[src/rtl/weight_loader_if.sv]
// Bus bundle for weight_loader: the load handshake, the weight-memory read port and the
// register-file write port.
//   master : the loader (drives mem_rd_en/mem_addr, rf_clr, w_en/w_1/w_2, busy, done)
//   slave  : the controller/memory/register-file side
// Optional feature macro: WLOAD_STALL_EN adds mem_stall (shared-memory read back-pressure).
interface weight_loader_if #(
    parameter int unsigned WIDTH  = 32,
    parameter int unsigned ADDR_W = 16
);
    logic              start;
    logic [ADDR_W-1:0] base_addr;
    logic              mem_rd_en;
    logic [ADDR_W-1:0] mem_addr;
    logic [WIDTH-1:0]  mem_rdata;
    logic              rf_clr;
    logic              w_en;
    logic [WIDTH-1:0]  w_1;
    logic [WIDTH-1:0]  w_2;
    logic              busy;
    logic              done;
`ifdef WLOAD_STALL_EN
    logic              mem_stall;
`endif

    modport master (
        input  start, base_addr, mem_rdata,
`ifdef WLOAD_STALL_EN
        input  mem_stall,
`endif
        output mem_rd_en, mem_addr, rf_clr, w_en, w_1, w_2, busy, done
    );

    modport slave (
        output start, base_addr, mem_rdata,
`ifdef WLOAD_STALL_EN
        output mem_stall,
`endif
        input  mem_rd_en, mem_addr, rf_clr, w_en, w_1, w_2, busy, done
    );
endinterface

[src/rtl/weight_loader.sv]
// weight_loader: fetches one kernel of N_TAP signed weights from weight memory, highest tap
// first, and streams it two taps per w_en pulse into the downstream weight register file.
// Ports:
//   clk_i  : clock, rising edge
//   rst_i  : synchronous reset, active high
//   bus_io : weight_loader_if.master (start/base_addr in, memory read port, rf_clr,
//            w_en/w_1/w_2 pair output, busy, done)
// Optional feature macro: WLOAD_STALL_EN -- honours mem_stall while issuing reads.
module weight_loader #(
    parameter int unsigned WIDTH  = 32,
    parameter int unsigned N_TAP  = 31,
    parameter int unsigned ADDR_W = 16,
    parameter int unsigned RD_LAT = 1
) (
    input logic             clk_i,
    input logic             rst_i,
    weight_loader_if.master bus_io
);
    localparam int unsigned       CntW   = $clog2(N_TAP + 1);
    localparam logic [CntW-1:0]   NTapC  = CntW'(N_TAP);
    localparam logic [ADDR_W-1:0] TopOff = ADDR_W'(N_TAP - 1);

    typedef enum logic [2:0] {StIdle, StClear, StRead, StDrain, StDone} state_e;

    state_e            state_q;
    logic [ADDR_W-1:0] addr_q;
    logic [CntW-1:0]   iss_q;      // reads issued so far in this load
    logic [CntW-1:0]   ret_q;      // words returned so far (index j of the next return)
    logic [RD_LAT-1:0] vld_q;      // marks cycles on which mem_rdata is valid
    logic [WIDTH-1:0]  pend_q;     // even-j word waiting for its lower partner
    logic [WIDTH-1:0]  w_1_q;
    logic [WIDTH-1:0]  w_2_q;
    logic              rd_q;       // high for the whole READ state
    logic              clr_q;
    logic              w_en_q;
    logic              busy_q;
    logic              done_q;

    logic stall;
    logic rd_fire;
    logic ret_vld;
    logic ret_last;

`ifdef WLOAD_STALL_EN
    assign stall = bus_io.mem_stall;
`else
    assign stall = 1'b0;
`endif

    // rd_q is only set in READ, so gating it here confines the stall to READ.
    assign rd_fire  = rd_q & ~stall;
    assign ret_vld  = vld_q[RD_LAT-1];
    assign ret_last = (ret_q == NTapC - 1'b1);

    always_ff @(posedge clk_i) begin
        if (rst_i) begin
            state_q <= StIdle;
            addr_q  <= '0;
            iss_q   <= '0;
            ret_q   <= '0;
            vld_q   <= '0;
            pend_q  <= '0;
            w_1_q   <= '0;
            w_2_q   <= '0;
            rd_q    <= 1'b0;
            clr_q   <= 1'b0;
            w_en_q  <= 1'b0;
            busy_q  <= 1'b0;
            done_q  <= 1'b0;
        end else begin
            clr_q  <= 1'b0;
            w_en_q <= 1'b0;
            done_q <= 1'b0;

            vld_q[0] <= rd_fire;
            for (int i = 1; i < RD_LAT; i++) begin
                vld_q[i] <= vld_q[i-1];
            end

            // Pair packing runs on returns regardless of state, so it overlaps READ.
            if (ret_vld) begin
                ret_q <= ret_q + 1'b1;
                if (ret_q[0]) begin
                    w_en_q <= 1'b1;
                    w_2_q  <= pend_q;
                    w_1_q  <= bus_io.mem_rdata;
                end else if (ret_last) begin
                    // Odd N_TAP: the final word (tap 0) goes out alone.
                    w_en_q <= 1'b1;
                    w_2_q  <= bus_io.mem_rdata;
                    w_1_q  <= '0;
                end else begin
                    pend_q <= bus_io.mem_rdata;
                end
            end

            unique case (state_q)
                StIdle: begin
                    if (bus_io.start) begin
                        state_q <= StClear;
                        clr_q   <= 1'b1;
                        busy_q  <= 1'b1;
                        addr_q  <= bus_io.base_addr + TopOff;
                        iss_q   <= '0;
                        ret_q   <= '0;
                    end
                end
                StClear: begin
                    state_q <= StRead;
                    rd_q    <= 1'b1;
                end
                StRead: begin
                    if (!stall) begin
                        iss_q <= iss_q + 1'b1;
                        if (iss_q == NTapC - 1'b1) begin
                            rd_q    <= 1'b0;
                            state_q <= StDrain;
                        end else begin
                            addr_q <= addr_q - 1'b1;
                        end
                    end
                end
                StDrain: begin
                    // Once every word is back, the w_en now on the bus is the last one.
                    if (w_en_q && (ret_q == NTapC)) begin
                        state_q <= StDone;
                        done_q  <= 1'b1;
                    end
                end
                StDone: begin
                    state_q <= StIdle;
                    busy_q  <= 1'b0;
                end
                default: state_q <= StIdle;
            endcase
        end
    end

    assign bus_io.mem_rd_en = rd_fire;
    assign bus_io.mem_addr  = addr_q;
    assign bus_io.rf_clr    = clr_q;
    assign bus_io.w_en      = w_en_q;
    assign bus_io.w_1       = w_1_q;
    assign bus_io.w_2       = w_2_q;
    assign bus_io.busy      = busy_q;
    assign bus_io.done      = done_q;
endmodule
[src/flat_wrapper.sv]
// flat-port wrapper written by rule: the top's interface ports become plain ports
module weight_loader_flat 
#(
    parameter int unsigned WIDTH  = 32,
    parameter int unsigned N_TAP  = 31,
    parameter int unsigned ADDR_W = 16,
    parameter int unsigned RD_LAT = 1
)
  (clk_i, rst_i, bus_io_start, bus_io_base_addr, bus_io_mem_rdata, bus_io_mem_rd_en, bus_io_mem_addr, bus_io_rf_clr, bus_io_w_en, bus_io_w_1, bus_io_w_2, bus_io_busy, bus_io_done);
  weight_loader_if #(.WIDTH(WIDTH), .ADDR_W(ADDR_W)) bus_io_i ();
  input logic clk_i;
  input logic rst_i;
  input wire logic [$bits(bus_io_i.start)-1:0] bus_io_start;
  input wire logic [$bits(bus_io_i.base_addr)-1:0] bus_io_base_addr;
  input wire logic [$bits(bus_io_i.mem_rdata)-1:0] bus_io_mem_rdata;
  output wire logic [$bits(bus_io_i.mem_rd_en)-1:0] bus_io_mem_rd_en;
  output wire logic [$bits(bus_io_i.mem_addr)-1:0] bus_io_mem_addr;
  output wire logic [$bits(bus_io_i.rf_clr)-1:0] bus_io_rf_clr;
  output wire logic [$bits(bus_io_i.w_en)-1:0] bus_io_w_en;
  output wire logic [$bits(bus_io_i.w_1)-1:0] bus_io_w_1;
  output wire logic [$bits(bus_io_i.w_2)-1:0] bus_io_w_2;
  output wire logic [$bits(bus_io_i.busy)-1:0] bus_io_busy;
  output wire logic [$bits(bus_io_i.done)-1:0] bus_io_done;
  assign bus_io_i.start = bus_io_start;
  assign bus_io_i.base_addr = bus_io_base_addr;
  assign bus_io_i.mem_rdata = bus_io_mem_rdata;
  assign bus_io_mem_rd_en = bus_io_i.mem_rd_en;
  assign bus_io_mem_addr = bus_io_i.mem_addr;
  assign bus_io_rf_clr = bus_io_i.rf_clr;
  assign bus_io_w_en = bus_io_i.w_en;
  assign bus_io_w_1 = bus_io_i.w_1;
  assign bus_io_w_2 = bus_io_i.w_2;
  assign bus_io_busy = bus_io_i.busy;
  assign bus_io_done = bus_io_i.done;
  weight_loader #(.WIDTH(WIDTH), .N_TAP(N_TAP), .ADDR_W(ADDR_W), .RD_LAT(RD_LAT)) u_core (.clk_i(clk_i), .rst_i(rst_i), .bus_io(bus_io_i));
endmodule
[config.mk]
export PLATFORM = ihp-sg13g2
export DESIGN_NAME = weight_loader_flat
export DESIGN_NICKNAME = d
export VERILOG_FILES = /design/src/rtl/weight_loader_if.sv /design/src/rtl/weight_loader.sv /design/src/flat_wrapper.sv
export SDC_FILE = /design/constraint.sdc
export NUM_CORES = 1
export LEC_CHECK = 0
export BUFFER_PORTS_ARGS = -buffer_cell sg13g2_buf_2
export CAP_MARGIN = 20
export CORE_MARGIN = 18
export CORE_UTILIZATION = 51
export CTS_BUF_LIST = sg13g2_buf_8
export DETAILED_ROUTE_END_ITERATION = 8
export PLACE_DENSITY = 0.79
export SYNTH_ARGS = -nofsm -noshare
export SYNTH_HDL_FRONTEND = slang
export SYNTH_SLANG_ARGS = --single-unit
[constraint.sdc]
create_clock -name clk_i -period 1.31 [get_ports clk_i]
set_clock_uncertainty 0.15 [all_clocks]
set_input_delay 0.131 -clock clk_i [delete_from_list [all_inputs] [get_ports clk_i]]
set_output_delay 0.131 -clock clk_i [all_outputs]
set_load 0.005 [all_outputs]
[ihp-sg13g2_excerpts/config.mk]
# Some lines of ihp-sg13g2/config.mk
# A value set with ?= is a default, which the design's own settings replace.
export DONT_USE_CELLS += \
sg13g2_lgcp_1 \
sg13g2_sighold \
sg13g2_slgcp_1 \
sg13g2_dfrbp_2
export IO_PLACER_V ?= Metal2
export IO_PLACER_H ?= Metal3
export MIN_ROUTING_LAYER    ?= Metal2
export MAX_ROUTING_LAYER    ?= Metal5
[ihp-sg13g2_excerpts/tech.lef]
# Some lines of ihp-sg13g2/lef/sg13g2_tech.lef
LAYER Metal1
  TYPE ROUTING ;
  DIRECTION HORIZONTAL ;
  PITCH 0.42 ;
  WIDTH 0.16 ;
END Metal1
LAYER Metal2
  TYPE ROUTING ;
  DIRECTION VERTICAL ;
  PITCH 0.48 ;
  WIDTH 0.20 ;
END Metal2
LAYER Metal3
  TYPE ROUTING ;
  DIRECTION HORIZONTAL ;
  PITCH 0.42 ;
  WIDTH 0.20 ;
END Metal3
LAYER Metal4
  TYPE ROUTING ;
  DIRECTION VERTICAL ;
  PITCH 0.48 ;
  WIDTH 0.20 ;
END Metal4
LAYER Metal5
  TYPE ROUTING ;
  DIRECTION HORIZONTAL ;
  PITCH 0.42 ;
  WIDTH 0.20 ;
END Metal5
# Some lines of ihp-sg13g2/lef/sg13g2_stdcell.lef
SITE CoreSite
  CLASS CORE ;
  SIZE 0.48 BY 3.78 ;
END CoreSite
[ihp-sg13g2_excerpts/setRC.tcl]
# Some lines of ihp-sg13g2/setRC.tcl
# Resistance in kohm and capacitance in pF, per um of wire. Final timing uses extracted values instead.
set_layer_rc -layer Metal2 -resistance 2.53519E-03 -capacitance 1.69121E-04
set_layer_rc -layer Metal3 -resistance 1.54329E-03 -capacitance 1.82832E-04
set_layer_rc -layer Metal4 -resistance 6.31424E-04 -capacitance 1.66454E-04
set_layer_rc -layer Metal5 -resistance 6.84051E-04 -capacitance 8.57431E-05
set_wire_rc -signal -resistance 2.07259E-03 -capacitance 1.73072E-04
set_wire_rc -clock -resistance 2.48603E-03 -capacitance 1.44812E-04
[ihp-sg13g2_excerpts/cells.lib]
/* Parts of the Liberty data used for synthesis and timing (excerpt, values as in the source).
   Cells: for some kinds of gate, the type with the most instances after synthesis of the first run.
   It also covers part of the worst setup path after synthesis of the first run. Delay tables are
   given for some arcs of that path. Everything else is left out. */
/* ihp-sg13g2/lib/sg13g2_stdcell_typ_1p20V_25C.lib */
library (sg13g2_stdcell_typ_1p20V_25C) {
  delay_model : table_lookup;
  capacitive_load_unit (1,pf);
  leakage_power_unit : "1pW";
  time_unit : "1ns";
  voltage_unit : "1V";
  input_threshold_pct_fall : 50;
  input_threshold_pct_rise : 50;
  nom_temperature : 25;
  nom_voltage : 1.2;
  output_threshold_pct_fall : 50;
  output_threshold_pct_rise : 50;
  slew_lower_threshold_pct_fall : 20;
  slew_lower_threshold_pct_rise : 20;
  slew_upper_threshold_pct_fall : 80;
  slew_upper_threshold_pct_rise : 80;
  operating_conditions (sg13g2_stdcell_typ_1p20V_25C) {
    process : 1;
    temperature : 25;
    voltage : 1.2;
  }
  lu_table_template (TIMING_DELAY_7x7ds1) {
    variable_1 : input_net_transition;
    variable_2 : total_output_net_capacitance;
  }
  cell (sg13g2_a21oi_1) {
    area : 9.072;
    cell_leakage_power : 114.477;
    pin (Y) {
      direction : "output";
      function : "!((A1*A2)+B1)";
      max_capacitance : 0.3;
      timing () {
        related_pin : "A2";
        timing_sense : negative_unate;
        timing_type : combinational;
        cell_rise (TIMING_DELAY_7x7ds1) {
          index_1 ("0.0186, 0.0966, 0.174, 0.3294, 0.6408, 1.263, 2.5074");
          index_2 ("0.001, 0.0234, 0.039, 0.0648, 0.108, 0.18, 0.3");
          values ( \
            "0.0549455, 0.186451, 0.276798, 0.42621, 0.675843, 1.09195, 1.7847", \
            "0.0831245, 0.219637, 0.310125, 0.459486, 0.709508, 1.12567, 1.81979", \
            "0.100136, 0.247476, 0.338835, 0.488364, 0.738427, 1.15533, 1.84734", \
            "0.12236, 0.296557, 0.393826, 0.546295, 0.796906, 1.21322, 1.90683", \
            "0.149599, 0.375366, 0.487611, 0.654506, 0.914106, 1.33362, 2.02739", \
            "0.180584, 0.486707, 0.627909, 0.826543, 1.11728, 1.56075, 2.26428", \
            "0.221985, 0.635455, 0.826465, 1.08257, 1.43728, 1.94731, 2.70578" \
          );
        }
      }
    }
    pin (A1) {
      direction : "input";
      capacitance : 0.00301392;
    }
    pin (A2) {
      direction : "input";
      capacitance : 0.00304949;
    }
    pin (B1) {
      direction : "input";
      capacitance : 0.00287829;
    }
  }
  cell (sg13g2_dfrbpq_1) {
    area : 48.9888;
    cell_leakage_power : 510.516;
    pin (Q) {
      direction : "output";
      function : "IQ";
      max_capacitance : 0.3;
    }
    pin (CLK) {
      direction : "input";
      capacitance : 0.00276968;
    }
    pin (D) {
      direction : "input";
      capacitance : 0.00141962;
    }
    pin (RESET_B) {
      direction : "input";
      capacitance : 0.00508666;
    }
    ff (IQ,IQN) {
      clear : "RESET_B'";
      clocked_on : "CLK";
      next_state : "D";
    }
  }
  cell (sg13g2_mux2_1) {
    area : 18.144;
    cell_leakage_power : 246.339;
    pin (X) {
      direction : "output";
      function : "(!S*A0)+(S*A1)";
      max_capacitance : 0.3;
    }
    pin (A0) {
      direction : "input";
      capacitance : 0.00278055;
    }
    pin (A1) {
      direction : "input";
      capacitance : 0.00288461;
    }
    pin (S) {
      direction : "input";
      capacitance : 0.00505031;
    }
  }
  cell (sg13g2_nand2_1) {
    area : 7.2576;
    cell_leakage_power : 81.2456;
    pin (Y) {
      direction : "output";
      function : "!(A*B)";
      max_capacitance : 0.3;
    }
    pin (A) {
      direction : "input";
      capacitance : 0.00288593;
    }
    pin (B) {
      direction : "input";
      capacitance : 0.00297812;
    }
  }
  cell (sg13g2_nor2_1) {
    area : 7.2576;
    cell_leakage_power : 82.9235;
    pin (Y) {
      direction : "output";
      function : "!(A+B)";
      max_capacitance : 0.3;
    }
    pin (A) {
      direction : "input";
      capacitance : 0.00304068;
    }
    pin (B) {
      direction : "input";
      capacitance : 0.00291906;
    }
  }
  cell (sg13g2_nor4_1) {
    area : 10.8864;
    pin (Y) {
      direction : "output";
      function : "!(A+B+C+D)";
      max_capacitance : 0.3;
      timing () {
        related_pin : "C";
        timing_sense : negative_unate;
        timing_type : combinational;
        cell_rise (TIMING_DELAY_7x7ds1) {
          index_1 ("0.0186, 0.0966, 0.174, 0.3294, 0.6408, 1.263, 2.5074");
          index_2 ("0.001, 0.0234, 0.039, 0.0648, 0.108, 0.18, 0.3");
          values ( \
            "0.0976314, 0.364548, 0.54786, 0.850522, 1.35733, 2.20188, 3.60953", \
            "0.121566, 0.390387, 0.574334, 0.877756, 1.38513, 2.22972, 3.63807", \
            "0.138547, 0.414868, 0.598958, 0.902999, 1.41077, 2.25563, 3.66303", \
            "0.163263, 0.464243, 0.65016, 0.954189, 1.46602, 2.3075, 3.71508", \
            "0.196513, 0.553397, 0.750414, 1.06015, 1.56927, 2.41505, 3.82401", \
            "0.248166, 0.692321, 0.918785, 1.25439, 1.78005, 2.62844, 4.03674", \
            "0.331906, 0.897811, 1.17703, 1.5711, 2.1554, 3.04668, 4.46944" \
          );
        }
      }
    }
    pin (A) {
      direction : "input";
      capacitance : 0.00298675;
    }
    pin (B) {
      direction : "input";
      capacitance : 0.003003;
    }
    pin (C) {
      direction : "input";
      capacitance : 0.00297233;
    }
    pin (D) {
      direction : "input";
      capacitance : 0.00283259;
    }
  }
  cell (sg13g2_or4_1) {
    area : 14.5152;
    pin (X) {
      direction : "output";
      function : "(A+B+C+D)";
      max_capacitance : 0.3;
      timing () {
        related_pin : "D";
        timing_sense : positive_unate;
        timing_type : combinational;
        cell_fall (TIMING_DELAY_7x7ds1) {
          index_1 ("0.0186, 0.0966, 0.174, 0.3294, 0.6408, 1.263, 2.5074");
          index_2 ("0.001, 0.0234, 0.039, 0.0648, 0.108, 0.18, 0.3");
          values ( \
            "0.140717, 0.227439, 0.269335, 0.331066, 0.429531, 0.590212, 0.856676", \
            "0.166576, 0.253652, 0.295168, 0.357419, 0.455544, 0.61642, 0.883114", \
            "0.190548, 0.278023, 0.319844, 0.382225, 0.48088, 0.641735, 0.908405", \
            "0.228767, 0.317814, 0.359922, 0.422907, 0.522306, 0.683671, 0.950641", \
            "0.28448, 0.377771, 0.420189, 0.482628, 0.582711, 0.744735, 1.0125", \
            "0.356484, 0.462667, 0.506908, 0.571073, 0.669032, 0.830473, 1.09893", \
            "0.458188, 0.582065, 0.629707, 0.696459, 0.79715, 0.960207, 1.22607" \
          );
        }
      }
    }
    pin (A) {
      direction : "input";
      capacitance : 0.00258785;
    }
    pin (B) {
      direction : "input";
      capacitance : 0.00249715;
    }
    pin (C) {
      direction : "input";
      capacitance : 0.00246439;
    }
    pin (D) {
      direction : "input";
      capacitance : 0.00238229;
    }
  }
}
======== The excerpt's cells in the synthesized netlist of the first run ========
cells by type
  library cell                   count  area of all instances (sq um)
  dfrbpq_1                       131    6417.5
  nor2_1                         118    856.4
  nand2_1                        82     595.1
  a21oi_1                        55     499.0
  mux2_1                         34     616.9
  nor4_1                         8      87.1
  or4_1                          4      58.1
  types not in the excerpt (25)  260    2638.7
  all cells                      692    11768.8

======== Slew, load and delay along the worst setup path after synthesis of the first run ========
OpenSTA, ideal clock, no wires.
start of the path
  kind .................................... register to register
  clock arrival at the launching flip-flop .. 0.0000 ns
arc by arc
  library cell  arc       edge in and out  slew at the input (ns)  fanout  load (pF)  cell delay (ns)
  dfrbpq_1      CLK -> Q  rise -> fall     0.0000                  5       0.0165     0.1832
  or4_1         A -> X    fall -> fall     0.0589                  4       0.0107     0.2374
  or4_1         D -> X    fall -> fall     0.0666                  1       0.0036     0.1665
  buf_4         A -> X    fall -> fall     0.0439                  8       0.0268     0.0926
  nor4_1        C -> Y    fall -> rise     0.0359                  1       0.0029     0.1258
  a221oi_1      B1 -> Y   rise -> fall     0.1194                  1       0.0030     0.0930
  a21oi_1       A2 -> Y   fall -> rise     0.0734                  1       0.0014     0.0772
end of the path
  data arrival time ....................... 0.9758 ns
  required time ........................... 1.0338 ns
  slack ................................... 0.0581 ns

==> impl_metrics.yaml, run 1 <==
outcome:
  status: "finished with violations"
  failed_checks: "max-fanout violations, negative setup slack"
global_route:
  first_global_vias: 6317
  grt-ovfl-total: 0
  grt_max_degree: 17
  grt_pass1_wl_um: 41300
  grt_util_overall_pct: 10.0
  initial_antenna_violation_count: 0
critical_path:
  critical_path.cell_chain: "or4_1 -> or4_1 -> buf_8 -> or2_1 -> a221oi_1 -> a21oi_1"
  r2r-end: "u_core.bus_io.mem_addr[13]"
  crit_arrival_ps: 1360
  timing.reg2reg.setup_slack_ps: -20
  critPathMostFrequentCell: "or4_1"
  largest_stage_delay_worst_path_ps: 230
  critPathCaptureType: "register"
  worstPathBufferInverterCount: 1
  worst_path_dominant_cell_family: "simple AND/OR/NAND/NOR gates"
  type_of_the_setup_path_with_the_least_slack: "register to register"
  crit-reg2reg-launch: "u_core.bus_io.mem_addr[1]"
  worstSetupStartpointType: "register"
  crit_required_ps: 1340
  critical_path.max_fanout: 8
  crit_path_top_delay_cell: "or4_1"
  r2r.worst_path.cells: 6
clock_network:
  cts_sinks: 131
  htree_num_levels: 5
  clkTransAtPathRegs_ps: 30
  cts_inserted_buffers: 49
  cts.root.buffer_cell: "buf_8"
  ctsLongestPathBuffers: 3
  cts_tree: "built"
  worst_skew_pair.late_latency_ps: 300
timing:
  final.setup.worst_slack_ps: -19.4
  achievable-frequency_ghz: 0.752
  hold_viol: 0
  drv_fanout: 1
  final_setup_violation_count: 2
  final.setup.tns_ps: -38.0
  period_utilisation_layout_pct: 101
  layout_min_cycle_time_ps: 1330
  final-max-slew-violation-count: 0
  max_slew_margin_pct: 90.4
  unrepaired_setup_endpoints_after_global_routing: "true"
  worst-slew-pin-transition_ps: 240
worst_hold_path:
  hold_start: "bus_io_base_addr[11]"
  min_path_cells: 4
  worst_hold_check_path_type: "input pin to register"
  holdPathEnd: "u_core.bus_io.mem_addr[11]"
synth:
  synth.distinct_cells: 32
  post-synth-top-area-cell: "dfrbpq_1"
  synth.top_cells.by_count: "131 x dfrbpq_1, 118 x nor2_1, 82 x nand2_1, 55 x a21oi_1, 48 x nor3_1"
  synthesis.yosys.warnings: 1
  yosys_register_bits: 131
  syn_area_per_cell_um2: 17.0
  synthMostInstantiatedCell: "dfrbpq_1"
  synth_top_flop_cell: "dfrbpq_1"
  synth_top_cells_by_area: "dfrbpq_1 55%, nor2_1 7.3%, mux2_1 5.2%"
  syn-cell-area_um2: 11800
  netlist_instances: 692
  synth_sequential_area_ratio_pct: 54.5
  post-synth-top-area-fraction_pct: 54.5
power_and_ir_drop:
  p_leak_nw: 487
  vdd_drop_max_v: 0.0105
  power-per-cell-area_nw_per_um2: 649
finish:
  antennaDiodeCount: 0
  final_net_count: 1148
  area.growth.synth_to_final_pct: 38.6
  post_route_cells_drive_above_1_share_pct: 22.5
placement:
  dpl.hpwl_um: 18700
  preCtsSetupSlack_ps: -8.53
  gp_congestion: 0.531
  numPortBuffers: 135
routing:
  detailroute.via_count: 6062
  dr.pass1.iters: 4
  drt-vias-per-instance: 5.52
  detailroute.wirelength.metal3_um: 10900
  dr_wl_metal4_um: 1200
  metal2_length_um: 14000
  finalWirelength_um: 26200
  route.detailed.wl_per_inst_um: 23.9
  number_of_nets_with_antenna_violations_after_routing: 0
  total_drc_errors_in_the_routed_layout: 0
  drtIter0Drc: 367
floorplanning:
  die_area_um2: 35300
  core.rowCount: 39
  die_x_um: 188
  floorplan.die.height_um: 188
  core_area_um2: 22300
  initial_standard_cell_utilization_of_the_core_pct: 52.8
  num_io_pins: 136
  floorplan.tapcells: 0
flow_run:
  drv_cap: 0
[layout by cell type, fill, tap and decap left out, types with 42 or more instances in the layout]
master / count
buf_1: 68
buf_2: 160
nor3_1: 47
nand2_1: 81
nor2_1: 117
a21oi_1: 55
buf_8: 56
tiehi: 131
dfrbpq_1: 127
dlygate4sd3_1: 42
[tightest hold or removal path: stages]
cell and delay, ps:
buf_2 70, nor2_1 40, o21ai_1 80, a21o_1 90
[per-layer routing]
metal	GRT usage [%]	part of all wire, %
Metal5	0	0.073
Metal4	0.413	4.6
Metal3	14.9	42
Metal2	26.0	54
[final cells by class]
| cell class | instances | area, µm² |
|---|---|---|
| clock buffer | 49 | 1160 |
| clock inverter | 3 | 16.3 |
| fill | 1006 | 5980 |
| inverter | 13 | 70.8 |
| multi-input combinational | 486 | 4780 |
| sequential | 131 | 6420 |
| tie | 131 | 951 |
| timing repair buffer | 285 | 2910 |
[registers in the layout, indices dropped and copies added, names as in the netlist]
signal and count:
u_core.bus_io.w_1 32, u_core.bus_io.w_2 32, u_core.pend_q 32, u_core.bus_io.mem_addr 16, u_core.iss_q 5, u_core.ret_q 5
u_core.state_q 3, u_core.bus_io.busy 1, u_core.bus_io.done 1, u_core.bus_io.rf_clr 1, u_core.bus_io.w_en 1, u_core.rd_q 1
u_core.ret_vld 1
[per-stage QoR]
| step | instance area, µm² | utilization [%] | total power [W] | hold slack, ps | std cells |
|---|---|---|---|---|---|
| 2_1_floorplan | 12700 | - | 0.00616 | 86.8 | 822 |
| 3_3_place_gp | 14200 | 63.9 | 0.00643 | 130 | 994 |
| 3_5_place_dp | 14200 | 63.9 | 0.00644 | 135 | 994 |
| 4_1_cts | 16100 | 72.4 | 0.0106 | 2.88 | 1089 |
| 5_1_grt | 16300 | 73.2 | 0.0109 | 0.694 | 1098 |
| 6_report | 16300 | 73.2 | 0.0106 | 23.7 | 1098 |
[power breakdown]
group | total, W | switching [W] | internal [W]
logic | 0.000896 | 0.000476 | 0.000420
clock network | 0.00404 | 0.00130 | 0.00274
registers | 0.00566 | 0.0000664 | 0.00559
total | 0.0106 | 0.00185 | 0.00874
[worst max path at each step]
stage | startpoint | to | depth (start not counted)
floorplan | u_core.bus_io.mem_addr[0] | u_core.bus_io.mem_addr[15] | 6
global placement | u_core.bus_io.mem_addr[0] | u_core.bus_io.mem_addr[10] | 5
detailed placement | u_core.bus_io.mem_addr[0] | u_core.bus_io.mem_addr[9] | 5
CTS | u_core.bus_io.mem_addr[0] | u_core.bus_io.mem_addr[15] | 6
global route | u_core.bus_io.mem_addr[1] | u_core.bus_io.mem_addr[12] | 6
finish | u_core.bus_io.mem_addr[1] | u_core.bus_io.mem_addr[13] | 6
[what timing repair did]
| action | 4_1_cts | 5_1_grt |
|---|---|---|
| setup buffers | 1 | 9 |
| endpoints found under the hold margin | 106 | 0 |
| hold buffers | 42 | 0 |
| resized for setup | 4 | 28 |
| pin swaps | 4 | 13 |
| setup endpoints to repair | 11 | 104 |
[kinds of logic (layout without fill, tap and decap cells)]
kind of cell,Yosys count,in the layout,synth area share (%)
flip-flops,131,131,54.5
other,1,131,0.0617
multiplexers,34,34,5.24
AO/OA/AOI/OAI,123,123,10.5
AND/OR/NAND/NOR,313,313,22.3
buffers and inverters,74,350,5.35
XOR/XNOR,16,16,1.97
Power figures use the tool's default switching activity.
==> run 2, diff against run 1 <==
- CORE_ASPECT_RATIO: unset -> 1.75
==> run 2 against run 1 <==
  * The run still ends with max-fanout violations, negative setup slack unresolved
  * Power up 0.86%
  * Largest cell class unchanged
  * Clock-buffer cell count stayed put
  * First-iteration DRC count up 21%
  * Clock power about the same
  * Combinational power increased by 9.4%
==> impl_metrics.yaml, run 2 (synthesis gave the netlist of run 1 again) <==
timing:
  worst-slew-pin-transition_ps: 247
  holdWs_ps: 12.3
  final-max-slew-violation-count: 0
  drv_fanout: 1
  layout_min_cycle_time_ps: 1340
  hold_viol: 0
  unrepaired_setup_endpoints_after_global_routing: "true"
  max_slew_margin_pct: 90.2
  final.setup.worst_slack_ps: -31.6
  period_utilisation_layout_pct: 102
  final_setup_violation_count: 2
  achievable-frequency_ghz: 0.745
finish:
  multi_input_area_um2: 4810
  area.growth.synth_to_final_pct: 41.7
  most_frequent_cells_in_the_layout: "149 x buf_2, 131 x tiehi, 129 x dfrbpq_1"
  most_common_cell_after_layout_fill_and_taps_aside: "buf_2"
  antennaDiodeCount: 0
  layout.core_utilization_pct: 74.3
  final_net_count: 1164
  post_route_cells_drive_above_1_share_pct: 23.2
  register_area_um2: 6420
  fillerInstances: 933
global_route:
  grt_util_overall_pct: 10.4
  first_global_vias: 6188
  grt_pass1_wl_um: 42300
  grt_max_degree: 17
  initial_antenna_violation_count: 0
  grt-ovfl-total: 0
routing:
  drtIter0Drc: 445
  total_drc_errors_in_the_routed_layout: 0
  number_of_nets_with_antenna_violations_after_routing: 0
  dr_wl_metal4_um: 1290
  finalWirelength_um: 27800
  dr.pass1.iters: 4
  drt-vias-per-instance: 5.61
  detailroute.via_count: 6244
  metal2_length_um: 16000
  detailroute.wirelength.metal3_um: 10500
  route.detailed.wl_per_inst_um: 25.0
placement:
  numPortBuffers: 135
  gp_congestion: 0.523
  dpl.hpwl_um: 19300
critical_path:
  critPathMostFrequentCell: "or4_1"
  critical_path.max_fanout: 8
  crit_path_top_delay_cell: "or4_1"
  cp-startpoint: "u_core.bus_io.mem_addr[0]"
  worstSetupStartpointType: "register"
  critical_path.cell_chain: "or4_1 -> or4_1 -> buf_4 -> nor4_2 -> a21o_1 -> a221oi_1"
  crit_required_ps: 1320
  type_of_the_setup_path_with_the_least_slack: "register to register"
  crit_arrival_ps: 1350
  largest_stage_delay_worst_path_ps: 240
  crit-reg2reg-launch: "u_core.bus_io.mem_addr[0]"
  critPathCaptureType: "register"
floorplanning:
  die_area_um2: 35700
  die_x_um: 151
  initial_standard_cell_utilization_of_the_core_pct: 52.4
  core_area_um2: 22500
  num_io_pins: 136
  floorplan.tapcells: 0
  core.rowCount: 52
  floorplan.die.height_um: 237
clock_network:
  cts_sinks: 131
  clkTransAtPathRegs_ps: 30
  cts.root.buffer_cell: "buf_8"
  cts_tree: "built"
  worst_skew_pair.late_latency_ps: 300
  htree_num_levels: 5
  ctsLongestPathBuffers: 3
  cts_inserted_buffers: 49
power_and_ir_drop:
  p_leak_nw: 492
  p_total_w: 0.0107
  vdd_drop_max_v: 0.0133
  power-per-cell-area_nw_per_um2: 640
worst_hold_path:
  worst_hold_check_path_type: "input pin to register"
  hold_start: "bus_io_base_addr[15]"
outcome:
  failed_checks: "max-fanout violations, negative setup slack"
  status: "finished with violations"
flow_run:
  drv_cap: 0
run 2: changes by cell type in the layout (fill, tap and decap cells not counted), sizes merged:
cell  before  now
buf      292  308
run 2: worst paths after layout:
kind,end,slack [ps],cells past startpoint
max,u_core.bus_io.mem_addr[14],-30,6
max reg2reg,u_core.bus_io.mem_addr[14],-30,6
min reg2reg,u_core.iss_q[3],140,2
min,u_core.bus_io.mem_addr[15],10,5
run 2: layout make-up:
type                            instances  area share, %
Sequential cell                       131           38.5
Timing Repair Buffer                  301           19.5
Tie cell                              131           5.70
Multi-Input combinational cell        486           28.9
Clock inverter                          3         0.0979
Clock buffer                           49           6.93
Inverter                               13          0.424
run 2: metrics by stage:
stage                     std cells  setup slack, ps  area (µm²)  setup TNS (ps)
final                          1114            -31.6       16700           -44.1
after floorplan                 822             58.1       12700               0
after global routing           1114            -91.6       16700           -3770
after CTS                      1103            -2.08       16400           -2.08
after detailed placement       1008            -19.0       14500           -22.0
after global placement         1008             24.0       14500               0
run 2: worst max-delay path: cells and delay by family, from the launching register on:
kind                   cells  cell delay [ps]
and+or+nand+nor            3              570
AOI/OAI and AO/OA          2              190
DFF                        1              180
buffers and inverters      1              110
run 2: metal layers:
layer / GRT usage [%] / vias up / part of all wire (%)
Metal4: 0.452 / 2 / 4.6
Metal5: 0 / - / 0.011
Metal2: 28.9 / 2826 / 58
Metal1: - / 3199 / -
Metal3: 14.0 / 217 / 38
run 2: what timing repair did:
| action | CTS | global route |
|---|---|---|
| endpoints found under the hold margin | 99 | 0 |
| pin swaps | 2 | 12 |
| endpoints found under the setup margin | 18 | 97 |
| resized for setup | 3 | 39 |
| hold buffers | 42 | 0 |
| setup buffers | 1 | 11 |
run 2: power by group:
part           switching [W]  internal [W]
clock                0.00132       0.00274
combinational       0.000514      0.000465
sequential         0.0000626       0.00559
==> run 3, diff against run 2 <==
- CORE_UTILIZATION: 51 -> 45
- PLACE_DENSITY: 0.79 -> 0.71
==> run 3 against run 2 <==
  * The flow still finishes with violations (max-fanout violations, negative setup slack)
  * Core utilization shrank 10 points
  * Clock power is essentially flat
  * Sequential share of layout area grew 0.36 points
  * First-iteration DRC count shrank 36%
  * Non-clock buffer count shrank 12
  * Critical path depth is the same
==> impl_metrics.yaml, run 3 (synthesis gave the netlist of run 1 again) <==
clock_network:
  clkTransAtPathRegs_ps: 30
  ctsLongestPathBuffers: 3
  cts.root.buffer_cell: "buf_8"
  cts_sinks: 131
  cts_tree: "built"
  worst_skew_pair.late_latency_ps: 300
  htree_num_levels: 5
  cts_inserted_buffers: 49
placement:
  dpl.hpwl_um: 19300
  numPortBuffers: 135
  dpl.cell_count: 998
  gp_congestion: 0.517
routing:
  number_of_nets_with_antenna_violations_after_routing: 0
  total_drc_errors_in_the_routed_layout: 0
  drtIter0Drc: 284
  route.detailed.wl_per_inst_um: 23.4
  detailroute.via_count: 5959
  drt-vias-per-instance: 5.41
  dr.pass1.iters: 4
  finalWirelength_um: 25800
power_and_ir_drop:
  vdd_drop_max_v: 0.00826
  p_leak_nw: 689
  p_total_w: 0.0106
  power-per-cell-area_nw_per_um2: 644
floorplanning:
  core_area_um2: 25800
  die_x_um: 158
  num_io_pins: 136
  floorplan.tapcells: 0
  initial_standard_cell_utilization_of_the_core_pct: 45.6
  die_area_um2: 39600
  core.rowCount: 56
  floorplan.die.height_um: 250
timing:
  final-max-slew-violation-count: 0
  layout_min_cycle_time_ps: 1330
  final.setup.worst_slack_ps: -17.8
  max_slew_margin_pct: 90.3
  unrepaired_setup_endpoints_after_global_routing: "true"
  hold_viol: 0
  drv_fanout: 1
  worst-slew-pin-transition_ps: 244
  achievable-frequency_ghz: 0.753
  period_utilisation_layout_pct: 101
  final_setup_violation_count: 1
finish:
  antennaDiodeCount: 0
  most_frequent_cells_in_the_layout: "153 x buf_2, 131 x tiehi, 127 x dfrbpq_1"
  final_net_count: 1152
  most_common_cell_after_layout_fill_and_taps_aside: "buf_2"
  final_cells: 1102
  post_route_cells_drive_above_1_share_pct: 22.7
  fillerInstances: 1314
  area.growth.synth_to_final_pct: 40.5
critical_path:
  worstPathBufferInverterCount: 1
  critPathCaptureType: "register"
  critical_path.max_fanout: 8
  type_of_the_setup_path_with_the_least_slack: "register to register"
  largest_stage_delay_worst_path_ps: 240
  critical_path.cell_chain: "or4_1 -> or4_1 -> buf_4 -> o21ai_1 -> nand2_1 -> a221oi_1"
  crit_required_ps: 1310
  critPathMostFrequentCell: "or4_1"
  crit_path_top_delay_cell: "or4_1"
  crit_arrival_ps: 1330
  worst_path_dominant_cell_family: "simple AND/OR/NAND/NOR gates"
  worstSetupStartpointType: "register"
outcome:
  failed_checks: "max-fanout violations, negative setup slack"
  status: "finished with violations"
global_route:
  grt_pass1_wl_um: 39700
  initial_antenna_violation_count: 0
  grt-ovfl-total: 0
  first_global_vias: 6002
  grt_max_degree: 17
  grt_util_overall_pct: 8.75
flow_run:
  drv_cap: 0
worst_hold_path:
  worst_hold_check_path_type: "input pin to register"
run 3: cell type report:
type	count	area [µm²]	area share, %
clock inverters	3	16.3	0.0988
flip-flops and latches	131	6420	38.9
repair buffers	289	3150	19.1
multi-input cells	486	4760	28.8
clock buffers	49	1160	6.99
inverters	13	70.8	0.428
tie cells	131	951	5.75
run 3: what timing repair did:
action                     4_1_cts  5_1_grt
hold endpoints to repair       102        0
setup buffers                    0        8
gates resized for setup          2       34
setup endpoints to repair        6       89
pin swaps                        6       19
hold buffers                    44        0
run 3: per-layer routing:
layer   global-route usage (%)  routed length (µm)
Metal2                    23.5               14500
Metal3                    12.4               10400
Metal4                   0.101                 856
Metal5                       0                   0
run 3: final timing paths:
kind                                   from                          to  slack [ps]  depth (start not counted)
hold reg to reg          u_core.bus_io.busy          u_core.bus_io.busy         130                          2
setup reg to reg  u_core.bus_io.mem_addr[3]  u_core.bus_io.mem_addr[14]         -20                          6
setup / recovery  u_core.bus_io.mem_addr[3]  u_core.bus_io.mem_addr[14]         -20                          6
hold / removal          bus_io_base_addr[2]   u_core.bus_io.mem_addr[3]          50                          4
run 3: worst reg2reg max path: stages (launching register included):
cell and delay [ps]:
dfrbpq_2 190, or4_1 240, or4_1 170, buf_4 100, o21ai_1 100, nand2_1 80, a221oi_1 140
run 3: per-stage QoR:
step / worst slack [ps] / util, % / TNS, ps / hold WS, ps / area [µm²]
after floorplan: 58.1 / - / 0 / 86.8 / 12700
after global placement: 32.4 / 55.7 / 0 / 123 / 14400
after detailed placement: -28.1 / 55.7 / -48.6 / 127 / 14400
after CTS: -30.2 / 63.1 / -69.7 / 27.5 / 16300
after global routing: -105 / 64.1 / -572 / 33.0 / 16500
final: -17.8 / 64.1 / -17.8 / 48.7 / 16500
run 3: power by group:
group          internal [W]  switching, W
clock               0.00274       0.00135
sequential          0.00559     0.0000594
combinational      0.000435      0.000478
total               0.00876       0.00188
